## config.mk

```make
export PLATFORM = ihp-sg13g2
export DESIGN_NAME = pipe_hazard_ctrl
export DESIGN_NICKNAME = d
export VERILOG_FILES = /design/src/rtl/arm_pipe_pkg.sv /design/src/rtl/hazard_detect.sv /design/src/rtl/pipe_hazard_ctrl.sv
export SDC_FILE = /design/constraint.sdc
export NUM_CORES = 1
export LEC_CHECK = 0
export ABC_AREA = 1
export BUFFER_PORTS_ARGS = -buffer_cell sg13g2_buf_2
export CORE_MARGIN = 22
export CORE_UTILIZATION = 55
export CTS_CLUSTER_DIAMETER = 100
export DETAILED_ROUTE_END_ITERATION = 8
export PLACE_DENSITY = 0.92
export SYNTH_ARGS = -nofsm -noshare
export SYNTH_HDL_FRONTEND = slang
export SYNTH_SLANG_ARGS = --single-unit
```

## constraint.sdc

```tcl
create_clock -name clk -period 2.42 [get_ports clk]
set_input_delay 0.121 -clock clk [delete_from_list [all_inputs] [get_ports clk]]
set_output_delay 0.121 -clock clk [all_outputs]
set_load 0.01 [all_outputs]
```

## src/rtl/arm_pipe_pkg.sv

```systemverilog
// Shared definitions for the ARM 5-stage pipeline control blocks.
//   mem_state_e : state encoding of the MEM-stage SRAM access sequencer
//   REG_W       : architectural register-number width
//   PC_REG      : register number that aliases the program counter
package arm_pipe_pkg;

    localparam int REG_W  = 4;
    localparam int PC_REG = 15;

    typedef enum logic {
        IDLE = 1'b0,
        WAIT = 1'b1
    } mem_state_e;

endpackage : arm_pipe_pkg

```

## src/rtl/hazard_detect.sv

```systemverilog
// Combinational RAW hazard detector between the ID stage and the EX/MEM stages.
// Ports:
//   forward_en            in  forwarding unit enabled (only load-use stalls remain)
//   id_valid              in  ID stage holds a real instruction
//   id_src1, id_src2      in  ID-stage source register numbers
//   id_two_src            in  id_src2 is actually read
//   exe_dest              in  EX-stage destination register
//   exe_wb_en             in  EX-stage instruction writes back
//   exe_mem_r_en          in  EX-stage instruction is a load
//   mem_dest              in  MEM-stage destination register
//   mem_wb_en             in  MEM-stage instruction writes back
//   haz                   out ID must stall one cycle
module hazard_detect
    import arm_pipe_pkg::*;
(
    input  logic             forward_en,
    input  logic             id_valid,
    input  logic [REG_W-1:0] id_src1,
    input  logic [REG_W-1:0] id_src2,
    input  logic             id_two_src,
    input  logic [REG_W-1:0] exe_dest,
    input  logic             exe_wb_en,
    input  logic             exe_mem_r_en,
    input  logic [REG_W-1:0] mem_dest,
    input  logic             mem_wb_en,
    output logic             haz
);

    // True when the ID instruction reads the given destination register.
    function automatic logic src_match(input logic [REG_W-1:0] dest,
                                       input logic             valid,
                                       input logic [REG_W-1:0] src1,
                                       input logic [REG_W-1:0] src2,
                                       input logic             two_src);
        return valid && ((src1 == dest) || (two_src && (src2 == dest)));
    endfunction

    logic exe_match;
    logic mem_match;

    assign exe_match = src_match(exe_dest, id_valid, id_src1, id_src2, id_two_src);
    assign mem_match = src_match(mem_dest, id_valid, id_src1, id_src2, id_two_src);

    always_comb begin
        haz = 1'b0;
        if (forward_en) begin
            // Forwarding covers every ALU result; only a load in EX cannot be
            // forwarded in time.
            haz = exe_match && exe_mem_r_en;
        end else begin
            haz = (exe_match && exe_wb_en) || (mem_match && mem_wb_en);
        end
    end

endmodule : hazard_detect

```

## src/rtl/pipe_hazard_ctrl.sv

```systemverilog
// Central stall/flush controller for the 5-stage ARM pipeline.
// Sequences multi-cycle SRAM accesses from MEM, stalls ID on RAW hazards and
// converts taken branches into flushes.
// Ports:
//   clk, rst                 clock, asynchronous active-high reset
//   forward_en               forwarding unit enabled
//   id_src1/id_src2/id_two_src/id_valid   ID-stage operand info
//   exe_dest/exe_wb_en/exe_mem_r_en       EX-stage control
//   mem_dest/mem_wb_en/mem_access         MEM-stage control
//   branch_taken             taken branch resolved in EX
//   sram_ready               SRAM access completes this cycle
//   mem_req                  out SRAM request
//   freeze_front             out freeze PC and IF/ID
//   freeze_all               out freeze ID/EX, EX/MEM, MEM/WB
//   flush_if, flush_id       out flush IF/ID, ID/EX
//   mem_err                  out sticky SRAM timeout flag (registered)
//   stall_cnt                out saturating count of freeze_front cycles (registered)
module pipe_hazard_ctrl
    import arm_pipe_pkg::*;
#(
    parameter int TIMEOUT = 64,
    parameter int CNT_W   = 16
) (
    input  logic             clk,
    input  logic             rst,
    input  logic             forward_en,
    input  logic [REG_W-1:0] id_src1,
    input  logic [REG_W-1:0] id_src2,
    input  logic             id_two_src,
    input  logic             id_valid,
    input  logic [REG_W-1:0] exe_dest,
    input  logic             exe_wb_en,
    input  logic             exe_mem_r_en,
    input  logic [REG_W-1:0] mem_dest,
    input  logic             mem_wb_en,
    input  logic             mem_access,
    input  logic             branch_taken,
    input  logic             sram_ready,
    output logic             mem_req,
    output logic             freeze_front,
    output logic             freeze_all,
    output logic             flush_if,
    output logic             flush_id,
    output logic             mem_err,
    output logic [CNT_W-1:0] stall_cnt
);

    localparam int WCNT_W = $clog2(TIMEOUT + 1);
    localparam logic [WCNT_W-1:0] TIMEOUT_V = WCNT_W'(TIMEOUT);

    mem_state_e        state_q, state_d;
    logic [WCNT_W-1:0] wait_cnt_q, wait_cnt_d;
    logic              mem_err_q, mem_err_d;
    logic [CNT_W-1:0]  stall_cnt_q, stall_cnt_d;
    logic              haz;

    hazard_detect u_hazard_detect (
        .forward_en   (forward_en),
        .id_valid     (id_valid),
        .id_src1      (id_src1),
        .id_src2      (id_src2),
        .id_two_src   (id_two_src),
        .exe_dest     (exe_dest),
        .exe_wb_en    (exe_wb_en),
        .exe_mem_r_en (exe_mem_r_en),
        .mem_dest     (mem_dest),
        .mem_wb_en    (mem_wb_en),
        .haz          (haz)
    );

    // Memory access sequencer. sram_ready is deliberately ignored in IDLE so
    // a stale ready from the previous access cannot complete a new one.
    always_comb begin
        state_d    = state_q;
        mem_req    = 1'b0;
        freeze_all = 1'b0;
        case (state_q)
            IDLE: begin
                if (mem_access) begin
                    mem_req    = 1'b1;
                    freeze_all = 1'b1;
                    state_d    = WAIT;
                end
            end
            WAIT: begin
                mem_req    = 1'b1;
                freeze_all = ~sram_ready;
                if (sram_ready) begin
                    state_d = IDLE;
                end
            end
            default: state_d = IDLE;
        endcase
    end

    // Priority: memory freeze > branch flush > hazard bubble. While frozen
    // the branch stays held in EX, so the flush simply happens later.
    always_comb begin
        freeze_front = 1'b0;
        flush_if     = 1'b0;
        flush_id     = 1'b0;
        if (freeze_all) begin
            freeze_front = 1'b1;
        end else if (branch_taken) begin
            flush_if = 1'b1;
            flush_id = 1'b1;
        end else if (haz) begin
            freeze_front = 1'b1;
            flush_id     = 1'b1;
        end
    end

    // WAIT-cycle counter saturates at TIMEOUT; the FSM keeps waiting after
    // a timeout, only the sticky flag reports it.
    always_comb begin
        wait_cnt_d = '0;
        if (state_q == WAIT) begin
            wait_cnt_d = (wait_cnt_q == TIMEOUT_V) ? wait_cnt_q : wait_cnt_q + 1'b1;
        end
        mem_err_d = mem_err_q | (wait_cnt_d == TIMEOUT_V);
    end

    always_comb begin
        stall_cnt_d = stall_cnt_q;
        if (freeze_front && (stall_cnt_q != {CNT_W{1'b1}})) begin
            stall_cnt_d = stall_cnt_q + 1'b1;
        end
    end

    always_ff @(posedge clk or posedge rst) begin
        if (rst) begin
            state_q     <= IDLE;
            wait_cnt_q  <= '0;
            mem_err_q   <= 1'b0;
            stall_cnt_q <= '0;
        end else begin
            state_q     <= state_d;
            wait_cnt_q  <= wait_cnt_d;
            mem_err_q   <= mem_err_d;
            stall_cnt_q <= stall_cnt_d;
        end
    end

    assign mem_err   = mem_err_q;
    assign stall_cnt = stall_cnt_q;

endmodule : pipe_hazard_ctrl

```

=== Word-level counts from Yosys, hierarchy flattened ===
Cells that the tools add are included.

* Register bits: 25
* Bits in latches: 0
* RAM bits: 0
* Bits in read-only memories: 0
* Input port bits: 27
* Output and inout port bits: 22
* Logic and storage cells: 42
* Memories kept: 0

* Add/sub/neg operators: 2
* $mul: 0
* Div/mod/pow operators: 0
* Magnitude comparators: 0
* Equality and inequality tests: 7
* Shift-type cells: 0
* Mux-type cells: 15
* Bitwise operators: 3
* Reductions and logical operators: 11

{| class="wikitable"
|+ Operators by type and width
! kind !! count
|-
| 16-bit by 1-bit adder with 16-bit output (second input constant) || 1
|-
| 4-bit == test || 4
|-
| 16-bit != test (second input constant) || 1
|-
| 7-bit == test (second input constant) || 2
|-
| 7-bit two-way mux || 2
|-
| 1-bit two-way mux || 10
|-
| 1-bit logical AND || 8
|-
| 7-bit by 1-bit adder with 7-bit output (second input constant) || 1
|-
| 1-bit one-hot mux with 2 select lines || 3
|-
| 1-bit logical OR || 3
|-
| 1-bit inverter || 2
|-
| 1-bit bitwise OR || 1
|}

=== Depth between registers and ports, before layout ===
Gate-level depths: netlist of run 1.

* Depth after elaboration: 11
* Gate-level depth with buffers: 14
* Mapped depth without buffers: 13

=== Cells and area by module ===
From an unflattened synthesis of run 1, not the netlist that was laid out.

* Cells, all modules: 212
* Area, all modules: 2886.7 um^2

{| class="wikitable"
|+ By module, submodules not included
! module !! instances !! cells an instance !! area each (um^2) !! seq. area each (um^2)
|-
| pipe_hazard_ctrl || 1 || 167 || 2424.0 || 1224.7
|-
| hazard_detect || 1 || 45 || 462.7 || 0.0
|}

=== Least setup slack after synthesis of run 1 ===
OpenSTA, ideal clock, no wires.

* Kind: register to register
* Start point: reg stall_cnt_q[1] (netlist: stall_cnt[1])
* End point: reg stall_cnt_q[4] (netlist: stall_cnt[4])
* Setup time: 0.119 ns
* Data arrival time: 1.510 ns
* Required time: 2.301 ns
* Slack: 0.792 ns
* Stages on the path, launching flop included: 12
* Path buffers: 1
* Period minus slack after synthesis: 1.628 ns
* Path through: dfrbpq_1 > nand2_2 > nor3_2 > nand4_1 > nor3_2 > nand3_1 > nor2_2 > nand3_1 > nand2_2 > buf_8 > nand2_2 > nand2_2

* Longest elaborated chain between the ends: 2
* Elaborated cells on any way between the ends: 3
* Classes of those cells: add/sub (1); eq/ne (1); reduce/logical (1)

{| class="wikitable"
|+ Ends and longest elaborated chain
! what !! line !! text
|-
| start: declaration || pipe_hazard_ctrl.sv:54 || <nowiki>logic [CNT_W-1:0] stall_cnt_q, stall_cnt_d;</nowiki>
|-
| start signal: assignment || pipe_hazard_ctrl.sv:140 || <nowiki>stall_cnt_q <= stall_cnt_d;</nowiki>
|-
| parallel branches: the longest is 2 deep, another holds 16-bit by 1-bit adder with 16-bit output || -- ||
|}

Parallel ways; which one is timed is not known.
A chain may end at the register's enable or synchronous reset.

=== Worst setup path in the final report of run 1 ===
* Start point: reg stall_cnt_q[1] (netlist: stall_cnt[1])
* End point: reg stall_cnt_q[5] (netlist: stall_cnt[5])

Same word-level chain as after synthesis.

==> qor.csv, run 1 <==
stage;metric;value;unit
layout;fin_area;0.00343;mm^2
detailed_routing;vias;1424;
place;gp_congestion;0.536;
die;initial_utilization;55.9;%
logic_synthesis;yosysTopAreaCell;dfrbpq_1;
timing;tightest_slew;0.239;ns
timing;drv_slew;0;
power;internal_power;0.823;mW
place;place_worst_setup_slack;0.475;ns
layout;n_antenna_cell;0;
clocking;cts_setup_buffers;0;
layout;areaGrowthSynthToFinish;18.6;%
global_route;grt.overflow.total;0;
setup_path;cp-end-kind;flop;
setup_path;path_class;reg2reg;
power;leakage;128;nW
power;total_power;1.07;mW
setup_path;cp_max_fo;8;
setup_path;cp.required;2.50;ns
detailed_routing;first_pass_iters;4;
logic_synthesis;syn_area;0.00289;mm^2
global_route;track_usage;5.92;%
clocking;cts_buffers;5;
place;postPlaceCellArea;0.00334;mm^2
clocking;cts_tree;done;
clocking;cts-htree-levels;2;
place;hpwl;4770;um
hold_path;min_to;state_q;
timing;rsz0062_at_grt;no;
setup_path;rr_startpoint;stall_cnt[1];
global_route;grt_pass1_vias;1482;
power;swShare;23.5;%
timing;setup-tns-final;0;ns
logic_synthesis;syn_avg_cell_area;14.2;um^2
setup_path;r2r-end;stall_cnt[5];
power;switching_power;0.252;mW
logic_synthesis;synth.top_cell.area_share;42.3;%
timing;slew-limit-headroom;90.5;%
detailed_routing;wl;5530;um
detailed_routing;ant_nets;0;
die;die_x;117;um
clocking;cts-root-buf;buf_4;
clocking;clock-sinks;25;
power;ir_drop;0.00277;V
setup_path;rr_worst_depth;11;
run;drv_cap;0;
timing;max_freq;509;MHz
detailed_routing;wl_per_cell;20.9;um
die;core_area;0.00517;mm^2
global_route;antenna_found_initial;0;
power;clkPwrFrac;15.6;%
die;die_h;117;um
power;power.share.sequential;62.6;%
clocking;ctsResizeCount;0;
clocking;cts_buffer_depth;2;
hold_path;whs_path_depth;4;
logic_synthesis;ys.flop_type;dfrbpq_1;
timing;drv_fanout;0;
power;power-per-cell-area;313;mW/mm^2
logic_synthesis;yosysWarnings;1;
layout;drive_gt1_share;29.9;%
timing;whs;0.225;ns
logic_synthesis;synth_nets;230;
logic_synthesis;ys_types;23;
layout;final_core_util;66.3;%
logic_synthesis;synthTopCellsByCount;dfrbpq_1 (25), nand2_1 (25), inv_1 (23), nand2_2 (23), nand3_1 (20);
detailed_routing;avgViaCountPerCell;5.39;
layout;fin_cells;264;
die;taps;0;
logic_synthesis;synthTopCellsByArea;dfrbpq_1 (42%), nand2_2 (8.7%), xor2_1 (6.5%);
timing;skew;0.00793;ns
timing;hold_viol_final;0;
die;rows;19;
setup_path;regToRegSetupSlack;0.46;ns
logic_synthesis;postSynthCellCount;203;
global_route;grt_max_degree;9;
timing;fin_crit_sh;81.2;%
clocking;holdBufCountCts;0;
global_route;grt_pass1_wl;9060;um
timing;min_period;1.96;ns
die;boundaryPins;49;
setup_path;cp.arrival;2.04;ns
hold_path;min_from;sram_ready;
place;dpl.cell_count;256;
timing;finalSetupViolations;0;
hold_path;min_path_type;in2reg;
timing;setup_slack;0.455;ns
clocking;worstSkewPairLatency;0.19;ns
die;design.die.area;0.0136;mm^2
logic_synthesis;ys_seq_elements;25;
layout;nets;290;
place;io_buffer_count;48;
detailed_routing;drtIter0Drc;51;
status;status;completed;
clocking;clkSlewWorstSetupHoldPaths;0.05;ns
logic_synthesis;yosysSeqAreaShare;42.3;%
detailed_routing;drc;0;
power;pwr-share-comb;21.8;%
setup_path;crit_path_start_kind;flop;
-- power groups by stage --
stage	combinational, mW	sequential, mW	clock, mW
floorplan	0.145	0.682	0
global placement	0.225	0.678	0
global route	0.262	0.678	0.187
detailed placement	0.236	0.681	0
finish	0.234	0.673	0.168
CTS	0.237	0.673	0.171
-- flip-flops by register name, indices dropped and copies added, names as in the netlist --
name	flops
wait_cnt_q	7
stall_cnt	16
state_q	1
mem_err	1
-- area by class of cell --
type	count	area, um^2
Fill cell	263	1740
Multi-Input combinational cell	152	1500
Clock inverter	3	16.3
Inverter	23	125
Sequential cell	25	1220
Clock buffer	5	72.6
Timing Repair Buffer	56	494
-- worst max-delay path by stage --
stage | from | endpoint | slack (ns) | cells after the start
floorplan | stall_cnt[1] | stall_cnt[4] | 0.79 | 11
global placement | stall_cnt[1] | stall_cnt[1] | 0.64 | 11
detailed placement | stall_cnt[0] | stall_cnt[5] | 0.48 | 11
CTS | stall_cnt[1] | stall_cnt[5] | 0.46 | 11
global route | stall_cnt[0] | stall_cnt[5] | 0.34 | 11
finish | stall_cnt[1] | stall_cnt[5] | 0.46 | 11
-- logic make-up (layout without fill, tap and decap cells) --
kind of cell,Yosys count,after routing,synth area share (%)
AND/OR/NAND/NOR,117,117,36.5
flip-flops,25,25,42.3
XOR/XNOR,22,22,11.0
buffers and inverters,26,87,5.90
AO/OA/AOI/OAI,13,13,4.20
-- placed cells by master (no fill, tap or decap), drive strengths merged --
cell type,count
a21o,1
a21oi,7
and2,1
buf,61
dfrbpq,25
inv,26
nand2,48
nand2b,4
nand3,20
nand3b,2
nand4,3
nor2,20
nor2b,7
nor3,10
nor4,2
o21ai,5
xnor2,9
xor2,13
-- worst max-delay path: stages, from the launching register on --
cell      delay (ns)
dfrbpq_1        0.23
nand2_2         0.10
nor3_2          0.17
nand4_1         0.24
nor3_2          0.20
nand3_1         0.24
nor2_2          0.08
nand3_1         0.12
nand2_2         0.10
buf_1           0.24
nand2_2         0.10
nand2_2         0.04
-- routing by layer --
metal / global-route usage, % / routed length [um] / vias up
Metal1: - / - / 787
Metal4: 0 / 100 / 0
Metal2: 16.3 / 3160 / 614
Metal5: 0 / 0 / -
Metal3: 8.43 / 2270 / 23
Note: power is estimated with default switching activity, not from simulation.
==> run 2: changes to the inputs <==
Settings changed: CORE_UTILIZATION 55 to 48, PLACE_DENSITY 0.92 to 0.85.
Clock period 2.42 ns to 1.7 ns, I/O delays scaled along.
==> qor.csv, run 2 (synthesis gave the netlist of run 1 again) <==
stage;metric;value;unit;change
setup_path;cp.arrival;1.63;ns;-0.41 ns
setup_path;regToRegSetupSlack;0.15;ns;-0.31 ns
timing;slew-limit-headroom;90.4;%;-0.11 points
setup_path;cp-end-kind;flop;;
setup_path;cp_max_fo;7;;-1
setup_path;rr_startpoint;stall_cnt[1];;
global_route;track_usage;5.23;%;-0.68 points
clocking;worstSkewPairLatency;0.20;ns;about the same
detailed_routing;drc;0;;unchanged
timing;max_freq;645;MHz;+27%
global_route;antenna_found_initial;0;;unchanged
setup_path;path_class;reg2reg;;
timing;setup-tns-final;0;ns;unchanged
clocking;cts_buffers;5;;unchanged
die;rows;20;;+1
die;die_h;122;um;+4.4%
hold_path;min_path_type;in2async;;
setup_path;cp-startpoint;stall_cnt[1];;
clocking;ctsResizeCount;0;;unchanged
clocking;cts-htree-levels;2;;unchanged
die;design.die.area;0.0148;mm^2;+9.0%
run;drv_cap;0;;unchanged
die;core_area;0.00584;mm^2;+13%
global_route;grt.overflow.total;0;;unchanged
place;hpwl;4380;um;-8.1%
timing;hold_viol_final;0;;unchanged
layout;areaGrowthSynthToFinish;19.9;%;
detailed_routing;ant_nets;0;;unchanged
power;leakage;164;nW;+28%
timing;tightest_slew;0.242;ns;+0.00281 ns
status;status;completed;;
layout;nets;295;;+1.7%
layout;mostFrequentLayoutCell;buf_2;;
setup_path;cp.required;1.78;ns;-0.72 ns
place;io_buffer_count;48;;unchanged
timing;drv_slew;0;;unchanged
clocking;cts_buffer_depth;2;;unchanged
layout;final_core_util;59.3;%;-7.0 points
die;taps;0;;unchanged
clocking;holdBufCountCts;0;;unchanged
timing;skew;0.00399;ns;-0.00394 ns
layout;drive_gt1_share;29.7;%;-0.18 points
clocking;cts_tree;done;;
clocking;clock-sinks;25;;unchanged
timing;min_period;1.55;ns;-0.414 ns
detailed_routing;drtIter0Drc;64;;+25%
layout;largest_reg_flops;16;;unchanged
global_route;grt_pass1_wl;8340;um;-8.0%
die;die_x;122;um;+4.4%
clocking;cts_setup_buffers;0;;unchanged
layout;n_antenna_cell;0;;unchanged
power;ir_drop;0.00306;V;+10%
clocking;cts-root-buf;buf_4;;
layout;final_cell_mix;buf_2 (49), inv_1 (26), nand2_1 (25), dfrbpq_1 (25), nand2_2 (23);;
global_route;grt_max_degree;9;;unchanged
power;power-per-cell-area;439;mW/mm^2;+40%
detailed_routing;wl_per_cell;19.7;um;-5.9%
timing;finalSetupViolations;0;;unchanged
setup_path;crit_path_start_kind;flop;;
detailed_routing;avgViaCountPerCell;5.14;;-4.7%
timing;rsz0062_at_grt;no;;
timing;drv_fanout;0;;unchanged
detailed_routing;vias;1383;;-2.9%
global_route;grt_pass1_vias;1409;;-4.9%
detailed_routing;first_pass_iters;4;;unchanged
timing;fin_crit_sh;91.2;%;+10 points
detailed_routing;wl;5300;um;-4.2%
clocking;clkSlewWorstSetupHoldPaths;0.05;ns;about the same
die;boundaryPins;49;;unchanged
place;gp_congestion;0.539;;+0.58%
die;initial_utilization;49.5;%;-6.4 points
-- run 2: metal layers --
layer,GRT usage [%],vias to the layer above,wire length (um)
Metal1,-,797,-
Metal4,0,0,53
Metal5,0,-,0
Metal2,15.1,578,3230
Metal3,6.90,8,2010
-- run 2: final timing paths --
| kind | end | cells after the start |
|---|---|---|
| worst max-delay path | stall_cnt[7] | 11 |
| worst min register to register | mem_err | 1 |
| min in group clk | state_q | 4 |
| max in group asynchronous | stall_cnt[1] | 3 |
| worst max register to register | stall_cnt[7] | 11 |
| worst min-delay path | wait_cnt_q[1] | 2 |
-- run 2: cell type report --
cell class / count / area, um^2
clock buffer: 5 / 72.6
clock inverter: 3 / 16.3
fill: 340 / 2380
inverter: 23 / 125
multi-input combinational: 152 / 1500
sequential: 25 / 1220
timing repair buffer: 61 / 532
-- run 2: metrics by stage --
step | setup WS [ns] | instance area, um^2 | hold WS [ns] | power [mW] | instances
2_1_floorplan | 0.0716 | 2890 | 0.249 | 1.18 | 203
3_3_place_gp | 0.218 | 3380 | 0.274 | 1.29 | 261
4_1_cts | 0.163 | 3470 | 0.153 | 1.53 | 269
5_1_grt | 0.0105 | 3470 | 0.158 | 1.59 | 269
6_report | 0.149 | 3470 | 0.155 | 1.52 | 269
3_5_place_dp | 0.177 | 3380 | 0.277 | 1.30 | 261
-- run 2: critical path: stages (launching register included) --
cell	delay [ns]
dfrbpq_1	0.24
nand2_2	0.10
nor3_2	0.09
nand4_1	0.16
nor3_2	0.11
nand3_1	0.13
nor2_2	0.06
nand3_1	0.15
buf_1	0.14
buf_1	0.15
nand3_1	0.07
nand2_2	0.05
-- run 2: power breakdown --
group / total, mW / internal [mW] / switching (mW)
combinational: 0.328 / 0.157 / 0.171
sequential: 0.956 / 0.903 / 0.0531
clock: 0.239 / 0.114 / 0.125
total: 1.52 / 1.17 / 0.349
==> run 3: changes to the inputs <==
Settings changed: CTS_BUF_LIST set to sg13g2_buf_8 sg13g2_buf_16.
==> qor.csv, run 3 (synthesis gave the netlist of run 1 again) <==
stage;metric;value;unit;change
die;rows;20;;unchanged
hold_path;min_path_type;in2async;;
clocking;worstSkewPairLatency;0.14;ns;-0.06 ns
layout;n_fill_cell;332;;-2.4%
layout;largest_reg_flops;16;;unchanged
detailed_routing;wl_per_cell;19.9;um;+1.2%
layout;n_antenna_cell;0;;unchanged
die;initial_utilization;49.5;%;unchanged
timing;slew-limit-headroom;90.4;%;about the same
setup_path;crit_path_start_kind;flop;;
clocking;ctsResizeCount;0;;unchanged
setup_path;cp.arrival;1.57;ns;-0.06 ns
layout;final_core_util;60.1;%;+0.78 points
detailed_routing;drc;0;;unchanged
die;die_h;122;um;unchanged
clocking;cts_buffer_depth;2;;unchanged
global_route;grt_max_degree;9;;unchanged
setup_path;regToRegSetupSlack;0.16;ns;about the same
power;leakage;163;nW;-0.36%
setup_path;endpoint;stall_cnt[7];;
status;status;completed;;
run;drv_cap;0;;unchanged
setup_path;cp_max_fo;7;;unchanged
clocking;clkSlewWorstSetupHoldPaths;0.03;ns;-0.02 ns
die;die_x;122;um;unchanged
timing;min_period;1.54;ns;-0.00701 ns
detailed_routing;ant_nets;0;;unchanged
global_route;grt_pass1_vias;1418;;+0.64%
setup_path;rr_startpoint;stall_cnt[1];;
detailed_routing;wl;5360;um;+1.2%
setup_path;r2r-end;stall_cnt[7];;
layout;mostFrequentLayoutCell;buf_2;;
timing;whs;0.209;ns;+0.0540 ns
place;dpl.cell_count;261;;unchanged
place;gp_congestion;0.539;;unchanged
timing;drv_slew;0;;unchanged
timing;skew;0.00233;ns;-0.00166 ns
setup_path;path_class;reg2reg;;
setup_path;cp-end-kind;flop;;
clocking;clock-sinks;25;;unchanged
clocking;cts-root-buf;buf_8;;
layout;nets;295;;unchanged
global_route;grt_pass1_wl;8450;um;+1.4%
clocking;cts_buffers;5;;unchanged
timing;finalSetupViolations;0;;unchanged
detailed_routing;drtIter0Drc;66;;+3.1%
detailed_routing;vias;1405;;+1.6%
timing;hold_viol_final;0;;unchanged
timing;drv_fanout;0;;unchanged
layout;drive_gt1_share;29.7;%;unchanged
detailed_routing;first_pass_iters;4;;unchanged
die;design.die.area;0.0148;mm^2;unchanged
timing;setup-tns-final;0;ns;unchanged
layout;final_cell_mix;buf_2 (49), inv_1 (26), nand2_1 (25), dfrbpq_1 (25), nand2_2 (23);;
global_route;antenna_found_initial;0;;unchanged
timing;max_freq;648;MHz;+0.45%
clocking;cts_tree;done;;
die;core_area;0.00584;mm^2;unchanged
layout;fin_cells;269;;unchanged
global_route;track_usage;5.32;%;+0.086 points
layout;areaGrowthSynthToFinish;21.5;%;
clocking;cts-htree-levels;2;;unchanged
timing;fin_crit_sh;90.8;%;-0.41 points
layout;final-seq-area;0.00122;mm^2;unchanged
global_route;grt.overflow.total;0;;unchanged
place;io_buffer_count;48;;unchanged
setup_path;rr_worst_depth;11;;unchanged
clocking;cts_setup_buffers;0;;unchanged
setup_path;cp.required;1.73;ns;-0.05 ns
place;hpwl;4380;um;unchanged
die;boundaryPins;49;;unchanged
timing;tightest_slew;0.242;ns;-0.0000236 ns
die;taps;0;;unchanged
power;power-per-cell-area;471;mW/mm^2;+7.3%
timing;rsz0062_at_grt;no;;
layout;multi_input_area;0.00150;mm^2;unchanged
setup_path;cp-startpoint;stall_cnt[1];;
power;ir_drop;0.00292;V;-4.5%
detailed_routing;avgViaCountPerCell;5.22;;+1.6%
clocking;holdBufCountCts;0;;unchanged
run 3: cell types whose count changed in the layout (fill, tap and decap cells not counted):
cell and change:
buf_4 -5, buf_8 +5
run 3: per-stage QoR:
step,instance area [um^2],worst slack [ns],power [mW]
6_report,3510,0.156,1.65
5_1_grt,3510,0.00509,1.73
4_1_cts,3510,0.162,1.67
3_5_place_dp,3380,0.177,1.30
3_3_place_gp,3380,0.218,1.29
2_1_floorplan,2890,0.0716,1.18
run 3: worst max-delay path, stage by stage (launching register included):
cell	delay (ns)
dfrbpq_1	0.23
nand2_2	0.10
nor3_2	0.09
nand4_1	0.15
nor3_2	0.11
nand3_1	0.12
nor2_2	0.06
nand3_1	0.15
buf_1	0.14
buf_1	0.15
nand3_1	0.07
nand2_2	0.05
run 3: final cells by class:
| cell class | count | share of cell area (%) |
|---|---|---|
| multi-input cells | 152 | 42.6 |
| flip-flops and latches | 25 | 34.9 |
| clock inverters | 3 | 0.465 |
| repair buffers | 61 | 15.1 |
| inverters | 23 | 3.56 |
| clock buffers | 5 | 3.36 |
run 3: report_power, final:
part	switching [mW]	total [mW]	internal [mW]
Combinational	0.175	0.332	0.157
Clock	0.142	0.364	0.222
Sequential	0.0528	0.959	0.906
Total	0.369	1.65	1.29
run 3: worst min path at each step:
stage / start / endpoint / slack, ns / cells past startpoint
floorplan: mem_access / mem_req / 0.25 / 1
global placement: mem_err / mem_err / 0.27 / 1
detailed placement: mem_err / mem_err / 0.28 / 1
CTS: rst / wait_cnt_q[1] / 0.21 / 2
global route: rst / wait_cnt_q[1] / 0.22 / 2
finish: rst / wait_cnt_q[1] / 0.21 / 2
run 3: per-layer routing:
metal | vias to the layer above | global-route usage (%) | wire, um
Metal5 | - | 0 | 0
Metal4 | 0 | 0 | 90
Metal3 | 20 | 6.95 | 2040
Metal2 | 586 | 15.5 | 3230
Metal1 | 799 | - | -
